===== src/rtl/mult_pkg.sv =====
// Shared definitions for the shift-add multiplier sequencing controller:
// state encoding, default operand width and the bit-counter width helper.
package mult_pkg;

   localparam int DEF_WIDTH = 16;

   typedef enum logic [2:0] {
      IDLE  = 3'd0,
      LOAD  = 3'd1,
      SHIFT = 3'd2,
      CHECK = 3'd3,
      ADD   = 3'd4,
      DONE  = 3'd5
   } state_t;

   // Counter must hold 0..width inclusive.
   function automatic int cnt_width(input int width);
      return $clog2(width + 1);
   endfunction

endpackage


===== src/rtl/mult_bit_counter.sv =====
// Shift counter for the multiplier controller: synchronous clear, increment,
// terminal count when count == WIDTH. Saturates at WIDTH instead of wrapping.
module mult_bit_counter
   import mult_pkg::*;
#(
   parameter int  WIDTH = DEF_WIDTH,
   localparam int CW    = cnt_width(WIDTH)
)(
   input  logic          Clk,
   input  logic          Reset,
   input  logic          clr,
   input  logic          inc,
   output logic [CW-1:0] count,
   output logic          tc
);

   assign tc = (count == CW'(WIDTH));

   // Count register; clear wins over increment.
   always_ff @(posedge Clk or negedge Reset) begin
      if (!Reset) begin
         count <= '0;
      end else if (clr) begin
         count <= '0;
      end else if (inc && !tc) begin
         count <= count + CW'(1);
      end else begin
         count <= count;
      end
   end

endmodule


===== src/rtl/mult_seq_ctrl.sv =====
// Sequencing controller for the shift-add multiplier accumulator (Load/Ad/Sh
// strobes, Busy/Done). Define MULT_SEQ_CTRL_ABORT_EN to add the Abort input.
module mult_seq_ctrl
   import mult_pkg::*;
#(
   parameter int WIDTH = DEF_WIDTH
)(
   input  logic Clk,
   input  logic Reset,
   input  logic Start,
   input  logic M,
`ifdef MULT_SEQ_CTRL_ABORT_EN
   input  logic Abort,
`endif
   output logic Load,
   output logic Ad,
   output logic Sh,
   output logic Busy,
   output logic Done
);

   localparam int CW = cnt_width(WIDTH);

   state_t        state_r;
   state_t        next_state_s;
   logic [CW-1:0] count_s;
   logic          tc_s;
   logic          clr_s;
   logic          inc_s;
   logic          abort_s;
   logic          last_shift_s;

`ifdef MULT_SEQ_CTRL_ABORT_EN
   assign abort_s = Abort && (state_r inside {LOAD, SHIFT, CHECK, ADD});
`else
   assign abort_s = 1'b0;
`endif

   assign clr_s        = (state_r == LOAD) || abort_s;
   assign inc_s        = (state_r == SHIFT);
   // The shift in progress is the final one when WIDTH-1 shifts are already counted.
   assign last_shift_s = (count_s == CW'(WIDTH - 1));

   mult_bit_counter #(.WIDTH(WIDTH)) u_cnt (
      .Clk   (Clk),
      .Reset (Reset),
      .clr   (clr_s),
      .inc   (inc_s),
      .count (count_s),
      .tc    (tc_s)
   );

   // Next-state logic; bit 0 is added during LOAD so LOAD goes straight to SHIFT.
   always_comb begin
      next_state_s = state_r;
      if (abort_s) begin
         next_state_s = IDLE;
      end else begin
         case (state_r)
            IDLE:    if (Start) next_state_s = LOAD; else next_state_s = IDLE;
            LOAD:    next_state_s = SHIFT;
            SHIFT:   if (last_shift_s) next_state_s = DONE; else next_state_s = CHECK;
            CHECK:   if (tc_s) next_state_s = DONE;
                     else if (M) next_state_s = ADD;
                     else next_state_s = SHIFT;
            ADD:     next_state_s = SHIFT;
            DONE:    next_state_s = IDLE;
            default: next_state_s = IDLE;
         endcase
      end
   end

   // State register.
   always_ff @(posedge Clk or negedge Reset) begin
      if (!Reset) begin
         state_r <= IDLE;
      end else begin
         state_r <= next_state_s;
      end
   end

   // Outputs registered from the next state so they line up with state_r.
   always_ff @(posedge Clk or negedge Reset) begin
      if (!Reset) begin
         Load <= 1'b0;
         Ad   <= 1'b0;
         Sh   <= 1'b0;
         Busy <= 1'b0;
         Done <= 1'b0;
      end else begin
         Load <= (next_state_s == LOAD);
         Ad   <= (next_state_s == ADD);
         Sh   <= (next_state_s == SHIFT);
         Busy <= (next_state_s inside {LOAD, SHIFT, CHECK, ADD});
         Done <= (next_state_s == DONE);
      end
   end

endmodule


===== config.mk =====
export PLATFORM = asap7
export DESIGN_NAME = mult_seq_ctrl
export DESIGN_NICKNAME = d
export VERILOG_FILES = /design/src/rtl/mult_pkg.sv /design/src/rtl/mult_bit_counter.sv /design/src/rtl/mult_seq_ctrl.sv
export SDC_FILE = /design/constraint.sdc
export NUM_CORES = 1
export LEC_CHECK = 0
export BUFFER_PORTS_ARGS = -buffer_cell BUFx2_ASAP7_75t_R
export CORE_UTILIZATION = 50
export CORNER = TC
export CTS_CLUSTER_SIZE = 10
export DETAILED_ROUTE_END_ITERATION = 6
export GPL_TIMING_DRIVEN = 0
export PLACE_DENSITY_LB_ADDON = 0.2
export RECOVER_POWER = 100
export SYNTH_ARGS = -nofsm -noshare
export SYNTH_HDL_FRONTEND = slang
export SYNTH_SLANG_ARGS = --single-unit

===== constraint.sdc =====
# times in ps, capacitances in fF
create_clock -name Clk -period 590 [get_ports Clk]
set_input_delay 118 -clock Clk [delete_from_list [all_inputs] [get_ports Clk]]
set_output_delay 118 -clock Clk [all_outputs]
set_load 5 [all_outputs]

After elaboration in Yosys (flattened, before gate mapping)
Index checks and enable logic that the tools add are counted.
W data, S select, Z words.
{"block": "word_totals", "in_bits": 4, "out_inout_bits": 5, "register_bits": 13, "word_cells": 32}
{"block": "classes", "addsub": 1, "mux": 7, "reduce_logical": 6, "eq_ne": 11}
{"operator": "$eq A3 B2 Y1 const B", "n": 4}
{"operator": "$pmux W3 S4", "n": 1}
{"operator": "$mux W5", "n": 2}
{"operator": "$eq A3 B3 Y1 const B", "n": 3}
{"operator": "$mux W3", "n": 3}
{"operator": "$eq A3 B1 Y1 const B", "n": 2}
{"operator": "$add A5 B1 Y5 const B", "n": 1}
{"operator": "$eq A5 B4 Y1 const B", "n": 1}
{"operator": "$eq A5 B5 Y1 const B", "n": 1}
{"operator": "$reduce_bool A4 Y1", "n": 1}
{"operator": "$logic_not A3 Y1", "n": 1}
{"operator": "$reduce_bool A2 Y1", "n": 1}
{"operator": "$reduce_or A2 Y1", "n": 1}
{"operator": "$logic_and A1 B1 Y1", "n": 1}
{"operator": "$logic_not A1 Y1", "n": 1}
{"operator": "$mux W1", "n": 1}

Logic depth before layout (Yosys ltp)
Gate-level depths: netlist (run 1).
{"block": "logic_depth", "ltp_word": 5, "ltp_mapped": 7, "ltp_nobuf": 6}

Cells and area by module
A second synthesis (run 1) with hierarchy kept.
{"block": "unflattened", "cells_unflattened": 76, "area_unflattened_um2": 10.687}
{"module": "mult_seq_ctrl", "n_inst": 1, "seq_area_each_um2": 3.033, "cells_each": 45, "area_each_um2": 6.036}
{"module": "mult_bit_counter", "n_inst": 1, "seq_area_each_um2": 1.895, "cells_each": 31, "area_each_um2": 4.651}

Worst setup path before layout (run 1)
Ideal clock, no wire load.
{"block": "synth_path", "path_type": "input port to flip-flop", "startpoint": "input port Start", "endpoint": "register Busy", "arrival_time_ps": 220.7, "cell_stages": 4, "setup_slack_ps": 341.6, "required_time_ps": 562.3, "setup_time_ps": 27.7, "path_buffers": 0, "path_cell_list": "AND4x1 -> OR3x2 -> OR3x1 -> XNOR2x1"}
{"block": "synth_via", "elab_chain_cells": 4, "word_cells_on_any_way": 7, "cone_classes": "eq/ne (4); mux (2); reduce/logical (1)"}
{"element": "start: declaration", "line": "mult_seq_ctrl.sv:10", "text": "input logic Start,"}
{"element": "$mux W1 *", "line": "mult_seq_ctrl.sv:60", "text": "IDLE: if (Start) next_state_s = LOAD; else next_state_s = IDLE;"}
{"element": "$pmux W3 S4 *", "line": "mult_seq_ctrl.sv:59", "text": "case (state_r)"}
{"element": "via next_state_s[0]", "line": "mult_seq_ctrl.sv:25", "text": "state_t next_state_s;"}
{"element": "$eq A3 B1 Y1, or another cell as far along", "line": "mult_seq_ctrl.sv:94", "text": "Busy <= (next_state_s inside {LOAD, SHIFT, CHECK, ADD});"}
{"element": "$reduce_bool A4 Y1 *", "line": "mult_seq_ctrl.sv:94"}
{"element": "end signal: assignment", "line": "mult_seq_ctrl.sv:94"}
{"element": "end: declaration", "line": "mult_seq_ctrl.sv:18", "text": "output logic Busy,"}
Mark *: on every way through the listed nets, which the timed path passes. The rest lies on a longest branch.
A chain may end at the register's enable or synchronous reset.

Final worst setup path (run 1)
{"block": "layout_path", "startpoint": "register Load", "endpoint": "output port Load"}
{"element": "start: declaration", "line": "mult_seq_ctrl.sv:15", "text": "output logic Load,"}
{"element": "start signal: assignment", "line": "mult_seq_ctrl.sv:91", "text": "Load <= (next_state_s == LOAD);"}
No word-level cell between the ends.

==> results of run 1 <==
==> where the power goes <==
group / internal [mW] / leakage [nW] / total, mW / switching (mW)
logic: 0.0281 / 5.04 / 0.0627 / 0.0346
registers: 0.0332 / 2.06 / 0.0390 / 0.00575
clock network: 0.00687 / 0.273 / 0.0148 / 0.00797
==> worst reg2reg max path: stages, from the launching register on <==
cell and delay [ps]:
DFFASRHQNx1 58, BUFx2 32, OR4x1 46, NOR2x1 17
AND2x2 25, AOI21x1 19, INVx3 13, AND2x2 20
==> final timing paths <==
| kind | to | slack [ps] | cells past startpoint | startpoint |
|---|---|---|---|---|
| min in group asynchronous | Busy$_DFF_PN0_ | 75 | 1 | Reset |
| worst min register to register | Load$_DFF_PN0_ | 70 | 1 | state_r[1]$_DFF_PN0_ |
| worst max register to register | Done$_DFF_PN0_ | 344 | 7 | u_cnt.count[0]$_DFFE_PN0P_ |
| worst max-delay path | Load | 334 | 2 | Load$_DFF_PN0_ |
| max in group asynchronous | state_r[1]$_DFF_PN0_ | 498 | 1 | Reset |
| worst min-delay path | Load$_DFF_PN0_ | 70 | 1 | state_r[1]$_DFF_PN0_ |
==> kinds of logic after synthesis <==
| kind of cell | share of synthesized area, % |
|---|---|
| xor gates and xnor gates | 3.40 |
| buffers and inverters | 7.53 |
| and+or+nand+nor | 24.8 |
| AOI/OAI and AO/OA | 13.9 |
| DFF | 49.9 |
| other | 0.443 |
==> through the flow <==
stage	hold slack, ps	utilization, %	cell area [sq um]
floorplan	69.1	-	10.4
global placement	72.8	63.0	11.9
detailed placement	73.8	63.0	11.9
CTS	69.4	64.6	12.2
global route	71.4	64.1	12.1
finish	69.8	64.1	12.1
==> area by class of cell <==
class | instances | area [sq um]
plain buffers | 1 | 0.0729
clock buffers | 4 | 0.292
fillers | 113 | 6.78
inverters | 13 | 0.598
multi-input cells | 41 | 4.14
flip-flops and latches | 13 | 4.93
well taps | 32 | 0.933
tie cells | 13 | 0.569
repair buffers | 8 | 0.583
==> layer usage <==
metal | track usage (%) | vias to the layer above | routed length, um
M1 | - | 259 | -
M2 | 9.27 | 362 | 50
M3 | 8.58 | 31 | 63
M4 | 2.12 | 10 | 12
M5 | 2.80 | 0 | 6
M6 | 0 | 0 | 0
M7 | 0 | - | 0
==> flip-flops by register name, summed over array words and instances, names as in the netlist <==
register / cells
Ad: 1
Busy: 1
Done: 1
Load: 1
Sh: 1
state_r: 3
u_cnt.count: 5
==> layout by cell type (no fill, tap or decap), drive strengths merged, types with 2 or more instances in the layout <==
master and count:
DFFASRHQN 13, TIEHI 13, BUF 13, INV 13
AO21 6, OR3 6, AND3 5, AND2 5
NOR2 4, NAND2 3, XNOR2 2
==> flow_summary_export.csv, run 1 <==
group,metric,value,unit
finish,area_growth,22.7,%
placed_design,pre_cts_ws,317,ps
logic_synthesis,async_reset_ff_share,100,%
clock_tree,cts_root_buf,"BUFx2",
global_routing,grt_max_degree,14,
timing,finalSetupViolations,0,
worst_setup_path,cpLargestDelayFamily,"flip-flops",
logic_synthesis,synth_top_area_share,49.9,%
clock_tree,cts_made_buffers,3,
worst_setup_path,worst-setup-path-type,"reg2out",
die,die_w,6.44,um
route,drc,0,
finish,n_antenna_cell,0,
worst_setup_path,critPathMaxStageDelay,58,ps
die,die_area,41.5,sq um
worst_setup_path,cp.required,472,ps
global_routing,grt_pass1_wl,237,um
clock_tree,tritoncts,"done",
die,die_h,6.44,um
logic_synthesis,synth_cell_types,25,
placed_design,hpwl,106,um
job,maxCapViolations,0,
worst_hold_path,hold_class,"reg2reg",
global_routing,track_usage,4.59,%
worst_setup_path,crit_buf_inv,2,
global_routing,grt_pass1_vias,586,
timing,drv_slew,0,
die,io_pins,9,
logic_synthesis,synth.largest_area_cell,"DFFASRHQNx1",
timing,setup_ws,334,ps
power,power.density,9620,nW/um^2
die,initial_utilization,52.2,%
route,num_vias,662,
logic_synthesis,synth_flop_cell,"DFFASRHQNx1",
finish,drive_gt1_share,26.9,%
route,wl,133,um
worst_setup_path,crit_fanout,1,
finish,fin_cells,125,
logic_synthesis,netlist_instances,69,
timing,period_share,43.3,%
timing,final_hold_viol_count,0,
clock_tree,insertion_delay,41,ps
worst_setup_path,cp-start-kind,"register",
status,status,"completed",
logic_synthesis,ys_seq_elements,13,
route,viasPerCell,5.30,
clock_tree,ctsHtreeMaxLevel,1,
timing,fmax,3910,MHz
logic_synthesis,ys_top_cells_by_count,"DFFASRHQNx1 (13), INVx1 (12), AO21x1 (6)",
route,drtIter0Drc,0,
worst_setup_path,endpoint_kind,"primary output",
logic_synthesis,synthesis.area,9.87,sq um
die,rows,16,
worst_setup_path,arrival,138,ps
placed_design,gp_congestion,0.484,
clock_tree,cts_buffer_depth,2,
die,fp.coreArea,18.9,sq um
logic_synthesis,syn_avg_cell_area,0.143,sq um
timing,period_needed,256,ps
route,drtPass1Iterations,1,
timing,finalSetupTns,0,ps
logic_synthesis,yosys_warnings,1,
route,wire_per_inst,1.06,um
timing,slew_headroom,80.4,%
clock_tree,cts_setup_buffers,0,
placed_design,port_buffers,8,
logic_synthesis,ys_seq_area_share,49.9,%
global_routing,overflow,0,
finish,final_nets,98,
logic_synthesis,synth_most_common_cell,"DFFASRHQNx1",
worst_setup_path,slowest_stage,"DFFASRHQNx1",
route,final_antenna_net_count,0,
clock_tree,cts_hold_buffers,0,
clock_tree,clk_pin_slew,23,ps
logic_synthesis,yosys-top-cells-area,"DFFASRHQNx1 (50%), AO21x1 (5.3%), INVx1 (5.3%), AND2x2 (4.4%), OR3x1 (4.4%)",
power,p_leak,7.37,nW
power,vdd_ir_drop_max,2520,uV
timing,finClkSkew,2.82,ps
timing,rsz0062_at_grt,"false",
clock_tree,clock_sinks,13,
placed_design,placed_cells,121,
timing,tightestPinTransition,62.7,ps
clock_tree,cts_resized,0,
worst_setup_path,crit_chain,"INVx1 > BUFx2",
power,finalPower,117,uW
(Power assumes the default switching activity.)
==> run 2: changes to the inputs <==
==> constraint.sdc (replaced) <==
# times in ps, capacitances in fF
create_clock -name Clk -period 205 [get_ports Clk]
set_input_delay 41 -clock Clk [delete_from_list [all_inputs] [get_ports Clk]]
set_output_delay 41 -clock Clk [all_outputs]
set_load 5 [all_outputs]
==> run 2 against run 1 <==
The run now ends with negative setup slack unresolved. Hold slack worse by 57 ps. Via count is 9.7% higher. Clock skew up 0.51 ps. Register-to-register slack lost 380 ps. Non-clock buffer count is 11 higher. Final area grew 10%. Sequential cell count unchanged. First-iteration DRC count grew 17. Setup slack worse by 370 ps. Final cell count increased by 8.8%. Critical path depth increased by 5. Utilization rose by 6.4 points. Critical endpoint is now Done$_DFF_PN0_.
==> flow_summary_export.csv, run 2 (synthesized netlist as in run 1, its figures left out) <==
group,metric,value,unit
die,die_area,41.5,sq um
clock_tree,cts_root_buf,"BUFx2",
timing,finalSetupTns,-156,ps
status,violations,"negative setup slack",
worst_setup_path,ff2ff_path_depth,7,
power,vdd_ir_drop_max,8260,uV
worst_setup_path,endpoint_kind,"register",
worst_setup_path,crit_path_start,"u_cnt.count[0]$_DFFE_PN0P_",
timing,slew_headroom,82.5,%
worst_hold_path,hold_class,"in2async",
job,maxCapViolations,0,
route,wl,177,um
timing,setup_ws,-33.6,ps
worst_setup_path,ff2ff_setup_slack,-34,ps
route,viasPerCell,5.34,
timing,period_share,116,%
timing,drv_slew,0,
die,initial_utilization,52.2,%
power,power.density,29400,nW/um^2
worst_setup_path,r2r-start,"u_cnt.count[0]$_DFFE_PN0P_",
timing,period_needed,239,ps
worst_setup_path,cp-start-kind,"register",
finish,n_antenna_cell,0,
clock_tree,insertion_delay,42,ps
clock_tree,ctsHtreeMaxLevel,1,
finish,final-seq-area,4.93,sq um
die,fp.coreArea,18.9,sq um
timing,tightestPinTransition,55.9,ps
power,p_leak,9.16,nW
finish,largest_reg_flops,5,
global_routing,overflow,0,
die,die_w,6.44,um
worst_setup_path,cp.required,230,ps
timing,finClkSkew,3.33,ps
finish,area_growth,35.0,%
power,finalPower,392,uW
die,die_h,6.44,um
route,drtPass1Iterations,2,
status,status,"finished with violations",
die,rows,16,
finish,num-fill-cells,99,
finish,drive_gt1_share,37.5,%
worst_setup_path,worst-setup-path-type,"reg2reg",
timing,rsz0062_at_grt,"true",
clock_tree,cts_buffer_depth,2,
route,drc,0,
timing,fmax,4190,MHz
route,drtIter0Drc,17,
finish,post-route-util,70.5,%
die,io_pins,9,
global_routing,track_usage,5.37,%
placed_design,hpwl,109,um
worst_setup_path,arrival,264,ps
route,final_antenna_net_count,0,
clock_tree,clk_pin_slew,24,ps
timing,finalSetupViolations,9,
route,num_vias,726,
timing,fin_hold_ws,12.4,ps
route,wire_per_inst,1.30,um
finish,final_common_cell,"BUFx2",
clock_tree,clock_sinks,13,
global_routing,grt_max_degree,14,
finish,top_register,"u_cnt.count",
worst_setup_path,reg2reg_to,"Done$_DFF_PN0_",
finish,most-common-layout-cells,"BUFx2 (14), DFFASRHQNx1 (13), TIEHIx1 (13)",
worst_setup_path,crit_fanout,3,
worst_setup_path,crit_end,"Done$_DFF_PN0_",
timing,final_hold_viol_count,0,
finish,multiInputGateArea,4.27,sq um
placed_design,gp_congestion,0.501,
finish,reg_top3,"u_cnt.count: 5 flops, state_r: 3 flops",
clock_tree,cts_made_buffers,3,
finish,final_nets,109,
global_routing,grt_pass1_vias,649,
clock_tree,tritoncts,"done",
placed_design,port_buffers,8,
global_routing,grt_pass1_wl,273,um
==> run 2: changes by cell type in the layout (fill, tap and decap cells not counted) <==
cell	before	now
BUFx2	13	14
INVx1	12	11
BUFx6f	0	2
AND3x4	0	1
INVx2	0	1
BUFx3	0	8
AND3x2	0	1
AND3x1	5	3
==> run 2: how the worst min path moves through the flow <==
stage / start / to / slack [ps] / depth (start not counted)
after detailed placement: Reset / Busy$_DFF_PN0_ / 47 / 1
after CTS: Reset / Load$_DFF_PN0_ / 12 / 2
after global routing: Reset / u_cnt.count[4]$_DFFE_PN0P_ / 12 / 2
after floorplan: Reset / Ad$_DFF_PN0_ / 20 / 0
final: Reset / Load$_DFF_PN0_ / 12 / 2
after global placement: Reset / Busy$_DFF_PN0_ / 47 / 1
==> run 2: layer usage <==
metal | wire, um | track usage [%] | share of wire [%]
M2 | 60 | 10.2 | 34
M3 | 85 | 10.9 | 48
M4 | 23 | 2.02 | 13
M5 | 8 | 3.31 | 4.5
M6 | 0 | 0 | 0
M7 | 0 | 0 | 0
==> run 2: through the flow <==
step | setup WS [ps] | instance area, sq um | instances
2_1_floorplan | -26.8 | 10.4 | 81
3_3_place_gp | -35.2 | 11.9 | 121
3_5_place_dp | -36.6 | 11.9 | 121
4_1_cts | -34.9 | 12.8 | 131
5_1_grt | -38.9 | 13.3 | 136
6_report | -33.6 | 13.3 | 136
==> run 2: timing repair <==
action | 4_1_cts | 5_1_grt
hold buffers | 1 | 0
setup endpoints to repair | 10 | 11
hold endpoints to repair | 13 | 0
pin swaps | 7 | 4
resized for setup | 1 | 1
setup buffers | 5 | 5
==> run 2: area by class of cell <==
class,instances,share of cell area (%)
Tap cell,32,7.00
Clock buffer,4,2.19
Tie cell,13,4.27
Inverter,13,4.60
Timing Repair Buffer,19,11.8
Buffer,1,1.09
Sequential cell,13,37.0
Multi-Input combinational cell,41,32.1
==> run 2: critical path: stages, from the launching register on <==
cell and delay, ps:
DFFASRHQNx1 63, BUFx6f 23, OR4x1 40, NOR2x1 18, AND2x2 25, AOI21x1 20, INVx3 12, AND2x2 20
==> run 2: report_power, final <==
group	internal (mW)	leakage, nW	switching, mW	total, mW
clock	0.0198	0.273	0.0240	0.0438
combinational	0.120	6.83	0.119	0.239
sequential	0.0955	2.06	0.0135	0.109
total	0.235	9.16	0.156	0.392
==> run 3: changes to the inputs <==
--- a/config.mk
+++ b/config.mk
@@ -13,6 +13,7 @@
 export GPL_TIMING_DRIVEN = 0
 export PLACE_DENSITY_LB_ADDON = 0.2
 export RECOVER_POWER = 100
+export REMOVE_ABC_BUFFERS = 1
 export SYNTH_ARGS = -nofsm -noshare
 export SYNTH_HDL_FRONTEND = slang
 export SYNTH_SLANG_ARGS = --single-unit
==> run 3 against run 2 <==
The run still ends with negative setup slack unresolved. Maximum frequency grew 1.6%. Final cell count shrank 1.5%. Register-to-register slack gained 4 ps. Critical path depth shrank 2. Setup slack gained 3.7 ps. Largest power group unchanged. Clock skew shrank 0.16 ps.
==> flow_summary_export.csv, run 3 (synthesized netlist as in run 1, its figures left out) <==
group,metric,value,unit
status,status,"finished with violations",
status,violations,"negative setup slack",
die,die_area,41.5,sq um
timing,finClkSkew,3.16,ps
timing,final_hold_viol_count,0,
worst_setup_path,cp.required,229,ps
route,drtIter0Drc,0,
timing,slew_headroom,82.8,%
worst_setup_path,cp-start-kind,"register",
finish,final_common_cell,"BUFx2",
worst_setup_path,ff2ff_path_depth,5,
route,final_antenna_net_count,0,
worst_setup_path,endpoint_kind,"register",
die,rows,16,
global_routing,overflow,0,
timing,finalSetupViolations,8,
timing,fmax,4260,MHz
route,viasPerCell,5.26,
power,p_leak,8.71,nW
finish,top_register,"u_cnt.count",
finish,most-common-layout-cells,"BUFx2 (14), DFFASRHQNx1 (13), TIEHIx1 (13)",
die,initial_utilization,52.2,%
placed_design,gp_congestion,0.495,
power,vdd_ir_drop_max,9000,uV
route,wire_per_inst,1.17,um
worst_setup_path,crit_path_start,"u_cnt.count[1]$_DFFE_PN0P_",
finish,area_growth,32.2,%
timing,drv_slew,0,
placed_design,place_area,11.8,sq um
global_routing,grt_pass1_wl,263,um
worst_setup_path,arrival,259,ps
finish,drive_gt1_share,37.3,%
timing,period_share,115,%
finish,final_nets,107,
route,num_vias,705,
route,drc,0,
finish,n_antenna_cell,0,
timing,setup_ws,-29.9,ps
clock_tree,clk_pin_slew,24,ps
finish,post-route-util,69.1,%
timing,period_needed,235,ps
placed_design,port_buffers,8,
global_routing,grt_max_degree,14,
placed_design,hpwl,108,um
clock_tree,cts_buffer_depth,2,
die,io_pins,9,
global_routing,grt_pass1_vias,663,
clock_tree,ctsHtreeMaxLevel,1,
die,die_w,6.44,um
placed_design,placed_cells,120,
die,die_h,6.44,um
finish,largest_reg_flops,5,
job,maxCapViolations,0,
timing,rsz0062_at_grt,"true",
worst_setup_path,crit_end,"Busy$_DFF_PN0_",
worst_setup_path,ff2ff_setup_slack,-30,ps
worst_setup_path,reg2reg_to,"Busy$_DFF_PN0_",
timing,tightestPinTransition,54.9,ps
finish,design_area,13.0,sq um
worst_hold_path,hold_class,"in2async",
timing,finalSetupTns,-141,ps
clock_tree,tritoncts,"done",
finish,reg_top3,"u_cnt.count: 5 flops, state_r: 3 flops",
die,fp.coreArea,18.9,sq um
global_routing,track_usage,5.11,%
worst_setup_path,worst-setup-path-type,"reg2reg",
finish,fin_cells,134,
route,wl,157,um
clock_tree,cts_made_buffers,3,
clock_tree,insertion_delay,42,ps
power,power.density,28800,nW/um^2
clock_tree,clock_sinks,13,
worst_setup_path,crit_fanout,4,
worst_setup_path,r2r-start,"u_cnt.count[1]$_DFFE_PN0P_",
route,drtPass1Iterations,1,
clock_tree,cts_root_buf,"BUFx2",
run 3: cell count changes in the layout (fill, tap and decap cells not counted):
cell | before | now
BUFx6f | 2 | 0
INVx1 | 11 | 10
INVx2 | 1 | 2
run 3: worst min path at each step:
stage | startpoint | end | slack, ps
global route | Reset | u_cnt.count[4]$_DFFE_PN0P_ | 11
floorplan | Reset | Ad$_DFF_PN0_ | 20
global placement | Reset | Busy$_DFF_PN0_ | 47
detailed placement | Reset | Busy$_DFF_PN0_ | 47
finish | Reset | u_cnt.count[4]$_DFFE_PN0P_ | 11
CTS | Reset | u_cnt.count[4]$_DFFE_PN0P_ | 12
run 3: power by group:
part	switching (mW)	internal [mW]	total, mW
combinational	0.111	0.108	0.220
clock	0.0243	0.0198	0.0440
sequential	0.0160	0.0955	0.112
total	0.152	0.224	0.375
run 3: layer usage:
metal  track usage, %  wire length [um]  vias to the layer above
M3               11.2                83                       33
M2               9.12                52                      388
M1                  -                 -                      277
M7                  0                 0                        -
M4               1.92                15                        7
M6                  0                 0                        0
M5               2.69                 5                        0
run 3: cell type report:
type | instances | area [sq um]
clock buffer | 4 | 0.292
multi-input combinational | 41 | 4.27
timing repair buffer | 18 | 1.43
tap | 32 | 0.933
inverter | 13 | 0.627
tie | 13 | 0.569
sequential | 13 | 4.93
fill | 98 | 5.85
run 3: critical path, cell delays in order, from the launching register on:
cell         delay, ps
DFFASRHQNx1         72
AND3x2              39
AND5x1              38
OR3x2               20
OR3x1               23
XNOR2x1             24
run 3: timing repair:
action / CTS / global route
endpoints found under the hold margin: 13 / 0
pin swaps: 8 / 2
hold buffers: 1 / 0
endpoints found under the setup margin: 9 / 9
resized for setup: 3 / 1
setup buffers: 6 / 3
run 3: through the flow:
step	hold slack [ps]	setup slack, ps	power (mW)
after floorplan	19.8	-32.7	0.267
after global routing	10.8	-36.0	0.390
after global placement	47.1	-42.1	0.291
after detailed placement	47.1	-44.0	0.293
after CTS	11.8	-33.8	0.365
final	11.4	-29.9	0.375
